File: src/rtl/cdm_pkg.sv
// Shared widths, types and small datapath helpers for the CDM8 approximate multiplier.
package cdm_pkg;

  localparam int OP_W  = 8;
  localparam int RES_W = 16;
  localparam int CDM_K = 5;

  typedef logic [OP_W-1:0]  op_t;
  typedef logic [RES_W-1:0] res_t;

  // Carry-save pair produced by one 3:2 compression layer.
  typedef struct packed {
    res_t sum;
    res_t carry;
  } csa_t;

  // Row of full adders: three addends in, sum/carry pair out.
  // The carry bit shifted out of the top is dropped. The high field never exceeds 16 bits,
  // so the modulo-2^16 result is still exact.
  function automatic csa_t csa3(res_t x, res_t y, res_t z);
    csa_t r;
    r.sum   = x ^ y ^ z;
    r.carry = ((x & y) | (x & z) | (y & z)) << 1;
    return r;
  endfunction

  // Partial-product row for multiplier bit j, placed at its column weight.
  // Only the exact columns (i+j >= CDM_K) are kept.
  function automatic res_t pp_row_hi(op_t a, logic b_bit, int j);
    res_t r;
    r = '0;
    for (int i = 0; i < OP_W; i++) begin
      if (i + j >= CDM_K) begin
        r = r | (res_t'(a[i] & b_bit) << (i + j));
      end
    end
    return r;
  endfunction

endpackage

File: src/rtl/cdm8_51_comb.sv
// Combinational core of the CDM8 variant 51 multiplier. The low columns are OR-reduced with no carries.
// The high columns are summed exactly by a Wallace carry-save tree and a final ripple adder.
module cdm8_51_comb
  import cdm_pkg::*;
(
  input  op_t  a_i,
  input  op_t  b_i,
  output res_t r_o
);

  res_t             rows [OP_W];
  logic [CDM_K-1:0] lo;
  res_t             hi;
  csa_t             l1a, l1b, l2a, l2b, l3, l4;

  // Build the masked partial-product rows for the exact field.
  always_comb begin
    for (int j = 0; j < OP_W; j++) begin
      rows[j] = pp_row_hi(a_i, b_i[j], j);
    end
  end

  // Carry-disregard low field: each column is the OR of its partial products.
  always_comb begin
    lo = '0;
    for (int i = 0; i < OP_W; i++) begin
      for (int j = 0; j < OP_W; j++) begin
        if (i + j < CDM_K) begin
          lo = lo | ({{(CDM_K-1){1'b0}}, a_i[i] & b_i[j]} << (i + j));
        end
      end
    end
  end

  // Wallace reduction of eight rows: 8 -> 6 -> 4 -> 3 -> 2.
  assign l1a = csa3(rows[0], rows[1], rows[2]);
  assign l1b = csa3(rows[3], rows[4], rows[5]);
  assign l2a = csa3(l1a.sum, l1a.carry, l1b.sum);
  assign l2b = csa3(l1b.carry, rows[6], rows[7]);
  assign l3  = csa3(l2a.sum, l2a.carry, l2b.sum);
  assign l4  = csa3(l3.sum, l3.carry, l2b.carry);

  // Final ripple-carry adder merging the last sum/carry pair.
  always_comb begin
    logic cy;
    cy = 1'b0;
    hi = '0;
    for (int k = 0; k < RES_W; k++) begin
      hi[k] = l4.sum[k] ^ l4.carry[k] ^ cy;
      cy    = (l4.sum[k] & l4.carry[k]) | (l4.sum[k] & cy) | (l4.carry[k] & cy);
    end
  end

  // The high field is a multiple of 2^CDM_K, so OR-ing in the low field cannot collide.
  assign r_o = hi | {{(RES_W-CDM_K){1'b0}}, lo};

endmodule

File: src/rtl/cdm8_51_mul.sv
// CDM8 variant 51 approximate 8x8 multiplier with a registered 16-bit product.
// The operands are sampled every edge. R shows the result of that sample after one edge.
module cdm8_51_mul
  import cdm_pkg::*;
(
  input  logic             clk,
  input  logic             rst,
  input  logic [OP_W-1:0]  A,
  input  logic [OP_W-1:0]  B,
  output logic [RES_W-1:0] R
);

  res_t r_d;
  res_t r_q;

  cdm8_51_comb u_comb (
    .a_i (A),
    .b_i (B),
    .r_o (r_d)
  );

  // Product register. Reset clears it at once and drops any in-flight sample.
  always_ff @(posedge clk or posedge rst) begin
    if (rst) begin
      r_q <= '0;
    end else begin
      r_q <= r_d;
    end
  end

  assign R = r_q;

endmodule

File: config.mk
export PLATFORM = ihp-sg13g2
export DESIGN_NAME = cdm8_51_mul
export DESIGN_NICKNAME = d
export VERILOG_FILES = /design/src/rtl/cdm_pkg.sv /design/src/rtl/cdm8_51_comb.sv /design/src/rtl/cdm8_51_mul.sv
export SDC_FILE = /design/constraint.sdc
export NUM_CORES = 1
export LEC_CHECK = 0
export BUFFER_PORTS_ARGS = -buffer_cell sg13g2_buf_2
export CAP_MARGIN = 20
export CORE_ASPECT_RATIO = 0.9
export CORE_MARGIN = 20
export CORE_UTILIZATION = 55
export CTS_BUF_LIST = sg13g2_buf_4 sg13g2_buf_8 sg13g2_buf_16
export CTS_CLUSTER_DIAMETER = 120
export DETAILED_ROUTE_END_ITERATION = 10
export GPL_TIMING_DRIVEN = 0
export PLACE_DENSITY = 0.72
export SLEW_MARGIN = 20
export SYNTH_ARGS = -nofsm -noshare
export SYNTH_HDL_FRONTEND = slang
export SYNTH_HIERARCHICAL = 1
export SYNTH_SLANG_ARGS = --single-unit
export TNS_END_PERCENT = 20
File: constraint.sdc
create_clock -name clk -period 2.75 [get_ports clk]
set_input_delay 0.275 -clock clk [delete_from_list [all_inputs] [get_ports clk]]
set_output_delay 0.275 -clock clk [all_outputs]
set_load 0.05 [all_outputs]
==> flow_summary_export.csv, run 1 <==
group,metric,value,unit
outcome,outcome,"completed",
critical_path,crit_arrival,2.65,ns
logic_synthesis,synth_seq_cells,16,
route,drtPass1Iterations,4,
clocking,root_buffer,"buf_4",
critical_path,cp.buffers_inverters,4,
route,vias,2550,
global_routing,antenna_found_initial,0,
floorplanning,die_w,135,um
critical_path,worstPathRequired,2.80,ns
critical_path,critPathTopFamily,"compound AO/OA/AOI/OAI gates",
route,ant_nets,0,
floorplanning,ios,34,
logic_synthesis,synth_area,4470,sq um
critical_path,critPathMaxFanout,8,
logic_synthesis,synth_fp_nets,389,
clocking,cts_tree,"built",
global_routing,overflow,0,
critical_path,crit_chain,"buf_2 -> buf_8 -> buf_2 -> a22oi_1 -> o21ai_1 -> xor2_1 -> a21oi_1 -> a22oi_1 -> xnor2_1 -> a21oi_2 -> o21ai_1 -> o21ai_1 -> a221oi_1 -> buf_2 -> o21ai_1 -> a221oi_1 -> nor2_1 -> xnor2_1",
finish,area_growth,12.1,%
sta,drv_fanout,0,
floorplanning,num_rows,21,
critical_path,start_kind,"primary input",
finish,nFillCells,407,
sta,timing.fmax,0.385,GHz
finish,multi_input_area,3250,sq um
clocking,hold_buffers,0,
floorplanning,start_util,59.5,%
finish,drive_gt1_share,16.0,%
place,hpwl,7260,um
route,finalWirelength,8620,um
sta,setup_viol_count_final,0,
global_routing,grtUsageTotal,6.91,%
sta,maxSlewViolCount,0,
clocking,h-tree-depth,2,
finish,fin_util,66.7,%
finish,diodes,0,
clocking,cts_buffer_depth,2,
logic_synthesis,synth_cell_types,32,
place,gp_congestion,0.489,
floorplanning,tap-cell-count,0,
floorplanning,dieArea,16900,sq um
finish,stdcell_count,432,
sta,finalWorstSetupSlack,0.154,ns
clocking,clk_pin_slew,0.04,ns
route,wire_per_inst,20.0,um
critical_path,end_kind,"register",
global_routing,grt_pass1_vias,2491,
floorplanning,core_area,7510,sq um
critical_path,crit_path_frequent_cell,"o21ai_1",
sta,period_minus_slack,2.60,ns
logic_synthesis,synth-seq-area-share,17.5,%
logic_synthesis,synthCells,371,
finish,largest_register_ffs,16,
critical_path,critical_path_class,"in2reg",
place,numPortBuffers,25,
clocking,cts.sinks,16,
global_routing,grt_pass1_wl,14000,um
sta,hold_viol_final,0,
pwr,powerDensity,262,nW/um^2
job,cap_violations,0,
finish,regArea,784,sq um
route,viasPerCell,5.90,
place,pre_cts_ws,-0.131,ns
logic_synthesis,ys_warn_count,4,
critical_path,slowest_delay,0.23,ns
worst_hold_path,min_path_type,"in2reg",
sta,timing.slew.headroom,88.5,%
place,dp_cells,412,
logic_synthesis,postSynthAreaPerCell,12.0,sq um
pwr,leakage,184,nW
clocking,numCtsBuffers,5,
route,drt_iter0_drc,132,
sta,worstMarginPinSlew,0.287,ns
route,route.detailed.drc,0,
floorplanning,die_h,125,um
finish,final_net_count,452,
critical_path,critPathSlowestCell,"o21ai_1",
sta,fin_crit_sh,94.4,%
global_routing,grt_max_degree,9,
pwr,ir_worst_vdd,2.75,mV
==> power breakdown <==
group,total [mW],switching [mW],internal (mW)
registers,0.437,0.00942,0.427
clock network,0.113,0.0463,0.0664
logic,0.763,0.459,0.304
total,1.31,0.515,0.797
==> final timing paths <==
check / slack (ns) / endpoint / cells past startpoint / startpoint
max: 0.15 / R[14] / 18 / A[2]
min: 0.26 / R[0] / 2 / B[0]
max in group asynchronous: 1.94 / R[1] / 4 / rst
min in group asynchronous: 0.30 / R[15] / 2 / rst
==> stage by stage <==
stage / power, mW / setup TNS [ns] / hold WS (ns) / cell area [sq um]
5_1_grt: 1.39 / -0.0219 / 0.261 / 5010
3_5_place_dp: 1.18 / -0.310 / 0.438 / 4810
6_report: 1.31 / 0 / 0.260 / 5010
4_1_cts: 1.29 / 0 / 0.257 / 4880
2_1_floorplan: 1.02 / 0 / 0.438 / 4470
3_3_place_gp: 1.16 / 0 / 0.452 / 4690
==> routing by layer <==
layer,track usage [%],wire length (um)
Metal2,16.4,4140
Metal3,11.7,4040
Metal4,0,441
Metal5,0,0
==> cells in the mapped netlist <==
| library cell | number | area share [%] |
|---|---|---|
| inv_1 | 15 | 1.8 |
| nand2_1 | 70 | 11 |
| inv_2 | 1 | 0.16 |
| nor2_2 | 1 | 0.24 |
| and3_1 | 1 | 0.28 |
| buf_8 | 9 | 4.8 |
| nand4_1 | 4 | 0.97 |
| and2_1 | 13 | 2.6 |
| a21oi_1 | 18 | 3.7 |
| a21oi_2 | 2 | 0.65 |
| nor4_2 | 1 | 0.49 |
| buf_1 | 6 | 0.97 |
| xnor2_1 | 51 | 17 |
| mux2_1 | 2 | 0.81 |
| buf_2 | 5 | 1.0 |
| and4_1 | 1 | 0.32 |
| nand2b_1 | 10 | 2.0 |
| nand2_2 | 6 | 1.5 |
| a22oi_1 | 15 | 3.6 |
| a221oi_1 | 5 | 1.6 |
| nor3_2 | 1 | 0.37 |
| nor2b_1 | 9 | 1.8 |
| nand3b_1 | 2 | 0.57 |
| nand3_1 | 7 | 1.4 |
| buf_4 | 3 | 0.97 |
| nor2_1 | 16 | 2.6 |
| dfrbpq_1 | 16 | 18 |
| a21o_1 | 5 | 1.4 |
| o21ai_1 | 39 | 7.9 |
| xor2_1 | 19 | 6.2 |
| nor3_1 | 3 | 0.61 |
| or2_1 | 15 | 3.0 |
==> cell families after synthesis <==
kind of cell,after synthesis,synth area share [%]
AO/OA/AOI/OAI,84,18.9
buffers and inverters,39,9.71
XOR/XNOR,70,22.7
flip-flops,16,17.5
AND/OR/NAND/NOR,160,30.3
multiplexers,2,0.812
==> repair_timing <==
| item | in CTS | in global routing |
|---|---|---|
| setup buffers | 0 | 15 |
| gates resized for setup | 0 | 5 |
| hold endpoints to repair | 0 | 0 |
| setup endpoints to repair | 0 | 5 |
==> final cells by class <==
class / instances / area share [%]
Buffer: 23 / 6.88
Clock buffer: 5 / 1.45
Inverter: 16 / 1.77
Multi-Input combinational cell: 316 / 64.9
Sequential cell: 16 / 15.6
Timing Repair Buffer: 56 / 9.38
==> placed cells by master, fill, tap and decap left out <==
master     n
buf_8      9
nor4_2     1
nor2_1    16
a221oi_1   5
dfrbpq_1  16
or2_1     15
buf_4      8
nand2_1   70
a21oi_1   18
inv_2      1
nor2b_1    9
nand2_2    6
a21oi_2    2
nand3b_1   2
and2_1    13
mux2_1     2
buf_1     27
xor2_1    19
buf_2     40
o21ai_1   39
nor3_1     3
nand3_1    7
and3_1     1
nor3_2     1
nand2b_1  10
xnor2_1   51
a21o_1     5
a22oi_1   15
nor2_2     1
nand4_1    4
inv_1     15
and4_1     1
Note: power is estimated with default switching activity, not from simulation.
==> run 2: changes to the inputs <==
- SYNTH_HIERARCHICAL: 1 -> default
==> flow_summary_export.csv, run 2 <==
group,metric,value,unit
logic_synthesis,synth_seq_cells,16,
critical_path,start_kind,"primary input",
clocking,hold_buffers,0,
clocking,numCtsBuffers,5,
global_routing,grt_pass1_wl,15700,um
job,cap_violations,0,
outcome,outcome,"completed",
finish,layout_common_cells,"nand2_1 (70), xnor2_1 (41), o21ai_1 (38), buf_2 (35)",
pwr,p_int,0.750,mW
route,viasPerCell,6.32,
finish,largest_register_ffs,16,
pwr,switchingPower,0.481,mW
logic_synthesis,synth.most_common_cell,"nand2_1",
pwr,leakage,206,nW
critical_path,critPathMaxFanout,8,
logic_synthesis,yosys-top-cells-count,"nand2_1 (70), xnor2_1 (41), o21ai_1 (38)",
route,vias,2730,
global_routing,grt_pass1_vias,2685,
global_routing,grtUsageTotal,7.76,%
sta,timing.fmax,0.397,GHz
pwr,ir_worst_vdd,2.34,mV
logic_synthesis,yosysTopAreaCellShare,17.2,%
place,post_dp_cell_area,4910,sq um
global_routing,grt_max_degree,9,
finish,nFillCells,474,
clocking,cts.sinks,16,
floorplanning,start_util,57.4,%
worst_hold_path,min_path_type,"in2reg",
logic_synthesis,yosysTopAreaCell,"dfrbpq_1",
finish,mostFrequentLayoutCell,"nand2_1",
floorplanning,num_rows,22,
sta,finalSetupTns,0,ns
logic_synthesis,synth_area,4560,sq um
sta,timing.slew.headroom,87.7,%
sta,fin_crit_sh,91.5,%
finish,fin_util,62.7,%
clocking,cts_setup_buffers,0,
sta,worstMarginPinSlew,0.308,ns
place,hpwl,7900,um
pwr,seq_power_share,35.2,%
clocking,h-tree-depth,2,
sta,drv_fanout,0,
finish,area_growth,9.23,%
clocking,cts_buffer_depth,2,
clocking,root_buffer,"buf_4",
finish,final_cell_area,4980,sq um
route,drt_iter0_drc,153,
finish,diodes,0,
floorplanning,die_h,126,um
route,route.detailed.drc,0,
global_routing,overflow,0,
route,wire_per_inst,22.0,um
route,finalWirelength,9500,um
floorplanning,die_w,136,um
route,drtPass1Iterations,4,
pwr,swShare,39.1,%
critical_path,crit_arrival,2.58,ns
place,numPortBuffers,24,
sta,maxSlewViolCount,0,
floorplanning,dieArea,17200,sq um
logic_synthesis,synth_fp_nets,403,
pwr,power,1.23,mW
finish,final_net_count,452,
logic_synthesis,synthCells,385,
route,ant_nets,0,
critical_path,end_kind,"register",
sta,hold_viol_final,0,
logic_synthesis,ys_warn_count,1,
clocking,cts-resized-gates,0,
place,gp_congestion,0.497,
pwr,clkPwrFrac,9.4,%
clocking,clk_pin_slew,0.04,ns
critical_path,critical_path_class,"in2reg",
logic_synthesis,synth-seq-area-share,17.2,%
sta,period_minus_slack,2.52,ns
sta,hold_slack,0.370,ns
pwr,combPwrFrac,55.4,%
pwr,powerDensity,247,nW/um^2
logic_synthesis,synth_flop_cell,"dfrbpq_1",
logic_synthesis,postSynthAreaPerCell,11.8,sq um
floorplanning,tap-cell-count,0,
global_routing,antenna_found_initial,0,
sta,setup_viol_count_final,0,
floorplanning,ios,34,
logic_synthesis,synth_cell_types,35,
clocking,cts_tree,"built",
floorplanning,core_area,7940,sq um
sta,rsz0062_at_grt,"false",
finish,drive_gt1_share,12.7,%
logic_synthesis,yosys-top-cells-area,"dfrbpq_1 (17%), xnor2_1 (13%), nand2_1 (11%)",
critical_path,worstPathRequired,2.81,ns
==> run 2: cell count changes after synthesis, sizes merged, moves of 4 or more <==
cell and delta:
a221oi +4, xnor2 -10, nor2b -4, nand2 -5
a21o +5, or2 -9, nor2 +4, xor2 +4
and2 +4
==> run 2: through the flow <==
step                      worst slack, ns  cells
after floorplan                     0.627    385
after global placement              0.262    409
after detailed placement            0.118    427
after CTS                           0.307    432
after global routing               0.0531    432
final                               0.233    432
==> run 2: layout make-up <==
cell class,instances,area [sq um],share of cell area [%]
multi-input combinational,329,3370,67.7
sequential,16,784,15.7
timing repair buffer,42,348,6.99
buffer,26,321,6.45
inverter,14,81.6,1.64
clock buffer,5,72.6,1.46
==> run 2: routing by layer <==
layer | vias up | global-route usage [%] | routed length, um
Metal1 | 1414 | - | -
Metal2 | 1244 | 19.7 | 5190
Metal3 | 72 | 12.0 | 4030
Metal4 | 0 | 0.137 | 276
Metal5 | - | 0 | 0
==> run 2: power groups by stage <==
stage	combinational (mW)	clock [mW]	sequential, mW
CTS	0.680	0.121	0.434
global placement	0.659	0	0.436
floorplan	0.404	0	0.564
finish	0.682	0.116	0.434
detailed placement	0.678	0	0.437
global route	0.742	0.130	0.438
==> run 2: kinds of logic after synthesis <==
group,count (synthesis),share of synthesized area (%)
AND/OR/NAND/NOR,166,30.8
XOR/XNOR,64,20.4
flip-flops,16,17.2
multiplexers,3,1.19
buffers and inverters,40,8.83
AO/OA/AOI/OAI,96,21.6
==> run 2: worst paths after layout <==
kind / cells past startpoint / endpoint / slack [ns] / from
setup / recovery: 15 / R[14] / 0.23 / B[2]
hold / removal: 4 / R[15] / 0.37 / B[7]
max in group asynchronous: 3 / R[12] / 2.16 / rst
min in group asynchronous: 3 / R[0] / 0.57 / rst
==> run 2: worst max-delay path, stage by stage <==
cell and delay [ns]:
buf_2 0.09, buf_2 0.10, buf_1 0.16, o21ai_1 0.08
a221oi_1 0.15, nand3_1 0.14, o21ai_1 0.29, and2_2 0.21
a221oi_1 0.11, nor4_2 0.18, xnor2_1 0.15, a22oi_1 0.17
o21ai_1 0.27, a21o_1 0.17, nand3_1 0.05
==> run 3: changes to the inputs <==
- PLACE_DENSITY: 0.72 -> 0.83
==> flow_summary_export.csv, run 3 (same netlist as run 2, synthesis figures left out) <==
group,metric,value,unit
floorplanning,ios,34,
global_routing,grtUsageTotal,7.30,%
floorplanning,die_h,126,um
finish,multi_input_area,3370,sq um
sta,hold_slack,0.315,ns
finish,drive_gt1_share,12.7,%
sta,finalSetupTns,0,ns
floorplanning,tap-cell-count,0,
pwr,leakage,209,nW
sta,timing.slew.headroom,88.5,%
finish,nFillCells,451,
place,hpwl,7510,um
sta,setup_viol_count_final,0,
critical_path,critPathMaxFanout,8,
finish,fin_util,62.7,%
critical_path,start_kind,"primary input",
place,numPortBuffers,24,
place,gp_congestion,0.492,
clocking,cts_buffer_depth,2,
job,cap_violations,0,
global_routing,antenna_found_initial,0,
outcome,outcome,"completed",
finish,largest_register_ffs,16,
route,viasPerCell,6.21,
pwr,powerDensity,245,nW/um^2
sta,drv_fanout,0,
route,wl_metal3,3850,um
route,wire_per_inst,20.8,um
finish,final_net_count,452,
critical_path,crit_arrival,2.53,ns
sta,rsz0062_at_grt,"false",
floorplanning,die_w,136,um
pwr,power,1.22,mW
clocking,root_buffer,"buf_4",
global_routing,grt_max_degree,9,
route,wl_metal4,414,um
sta,fin_crit_sh,89.8,%
critical_path,end_kind,"register",
critical_path,critical_path_class,"in2reg",
finish,regArea,784,sq um
clocking,numCtsBuffers,5,
place,pre_cts_ws,0.135,ns
finish,area_growth,9.23,%
route,ant_nets,0,
finish,diodes,0,
floorplanning,num_rows,22,
route,drtPass1Iterations,4,
clocking,cts_tree,"built",
finish,layout_common_cells,"nand2_1 (70), xnor2_1 (41), o21ai_1 (38), buf_2 (35)",
route,finalWirelength,8980,um
sta,maxSlewViolCount,0,
clocking,cts.sinks,16,
route,drt_iter0_drc,182,
clocking,h-tree-depth,2,
finish,mostFrequentLayoutCell,"nand2_1",
clocking,cts_setup_buffers,0,
global_routing,overflow,0,
floorplanning,dieArea,17200,sq um
critical_path,worstPathRequired,2.81,ns
critical_path,cp-startpoint,"B[1]",
worst_hold_path,min_path_type,"in2async",
sta,period_minus_slack,2.47,ns
sta,worstMarginPinSlew,0.288,ns
route,vias,2684,
critical_path,endpoint,"R[14]",
sta,hold_viol_final,0,
pwr,ir_worst_vdd,3.60,mV
clocking,clk_pin_slew,0.03,ns
sta,finalWorstSetupSlack,0.281,ns
floorplanning,core_area,7940,sq um
route,route.detailed.drc,0,
floorplanning,start_util,57.4,%
clocking,cts-resized-gates,0,
route,metal2_length,4720,um
global_routing,grt_pass1_wl,14800,um
sta,timing.fmax,0.405,GHz
global_routing,grt_pass1_vias,2562,
clocking,hold_buffers,0,
run 3: cell counts in the layout (fill, tap and decap cells not counted):
No cell type changed its count.
run 3: stage by stage:
step | cells | area, sq um
final | 432 | 4980
after global routing | 432 | 4980
after CTS | 432 | 4980
after detailed placement | 427 | 4910
after global placement | 409 | 4780
after floorplan | 385 | 4560
run 3: layout make-up:
cell class | count | share of cell area [%]
Timing Repair Buffer | 42 | 6.99
Clock buffer | 5 | 1.46
Multi-Input combinational cell | 329 | 67.7
Inverter | 14 | 1.64
Sequential cell | 16 | 15.7
Buffer | 26 | 6.45
run 3: worst max-delay path, stage by stage:
cell	delay (ns)
buf_2	0.06
buf_2	0.09
buf_1	0.20
inv_4	0.09
a221oi_1	0.15
nand3_1	0.14
o21ai_1	0.27
and2_2	0.20
a221oi_1	0.11
nor4_2	0.18
xnor2_1	0.14
a22oi_1	0.16
o21ai_1	0.25
a21o_1	0.17
nand3_1	0.05
run 3: report_power, final:
| group | switching (mW) | internal (mW) | total (mW) |
|---|---|---|---|
| sequential | 0.00964 | 0.424 | 0.434 |
| combinational | 0.412 | 0.259 | 0.672 |
| clock | 0.0475 | 0.0664 | 0.114 |
| total | 0.470 | 0.750 | 1.22 |
run 3: metal layers:
| metal | GRT usage (%) | share of wire (%) | up-vias |
|---|---|---|---|
| Metal5 | 0 | 0 | - |
| Metal4 | 0.109 | 4.6 | 0 |
| Metal3 | 11.0 | 43 | 83 |
| Metal2 | 19.0 | 53 | 1192 |
| Metal1 | - | - | 1409 |
run 3: worst min path at each step:
| stage | slack [ns] | end | startpoint | depth (start not counted) |
|---|---|---|---|---|
| detailed placement | 0.50 | R[9] | rst | 2 |
| floorplan | 0.48 | R[0] | B[0] | 2 |
| global placement | 0.54 | R[2] | A[1] | 3 |
| finish | 0.31 | R[9] | rst | 2 |
| global route | 0.32 | R[9] | rst | 2 |
| CTS | 0.31 | R[9] | rst | 2 |
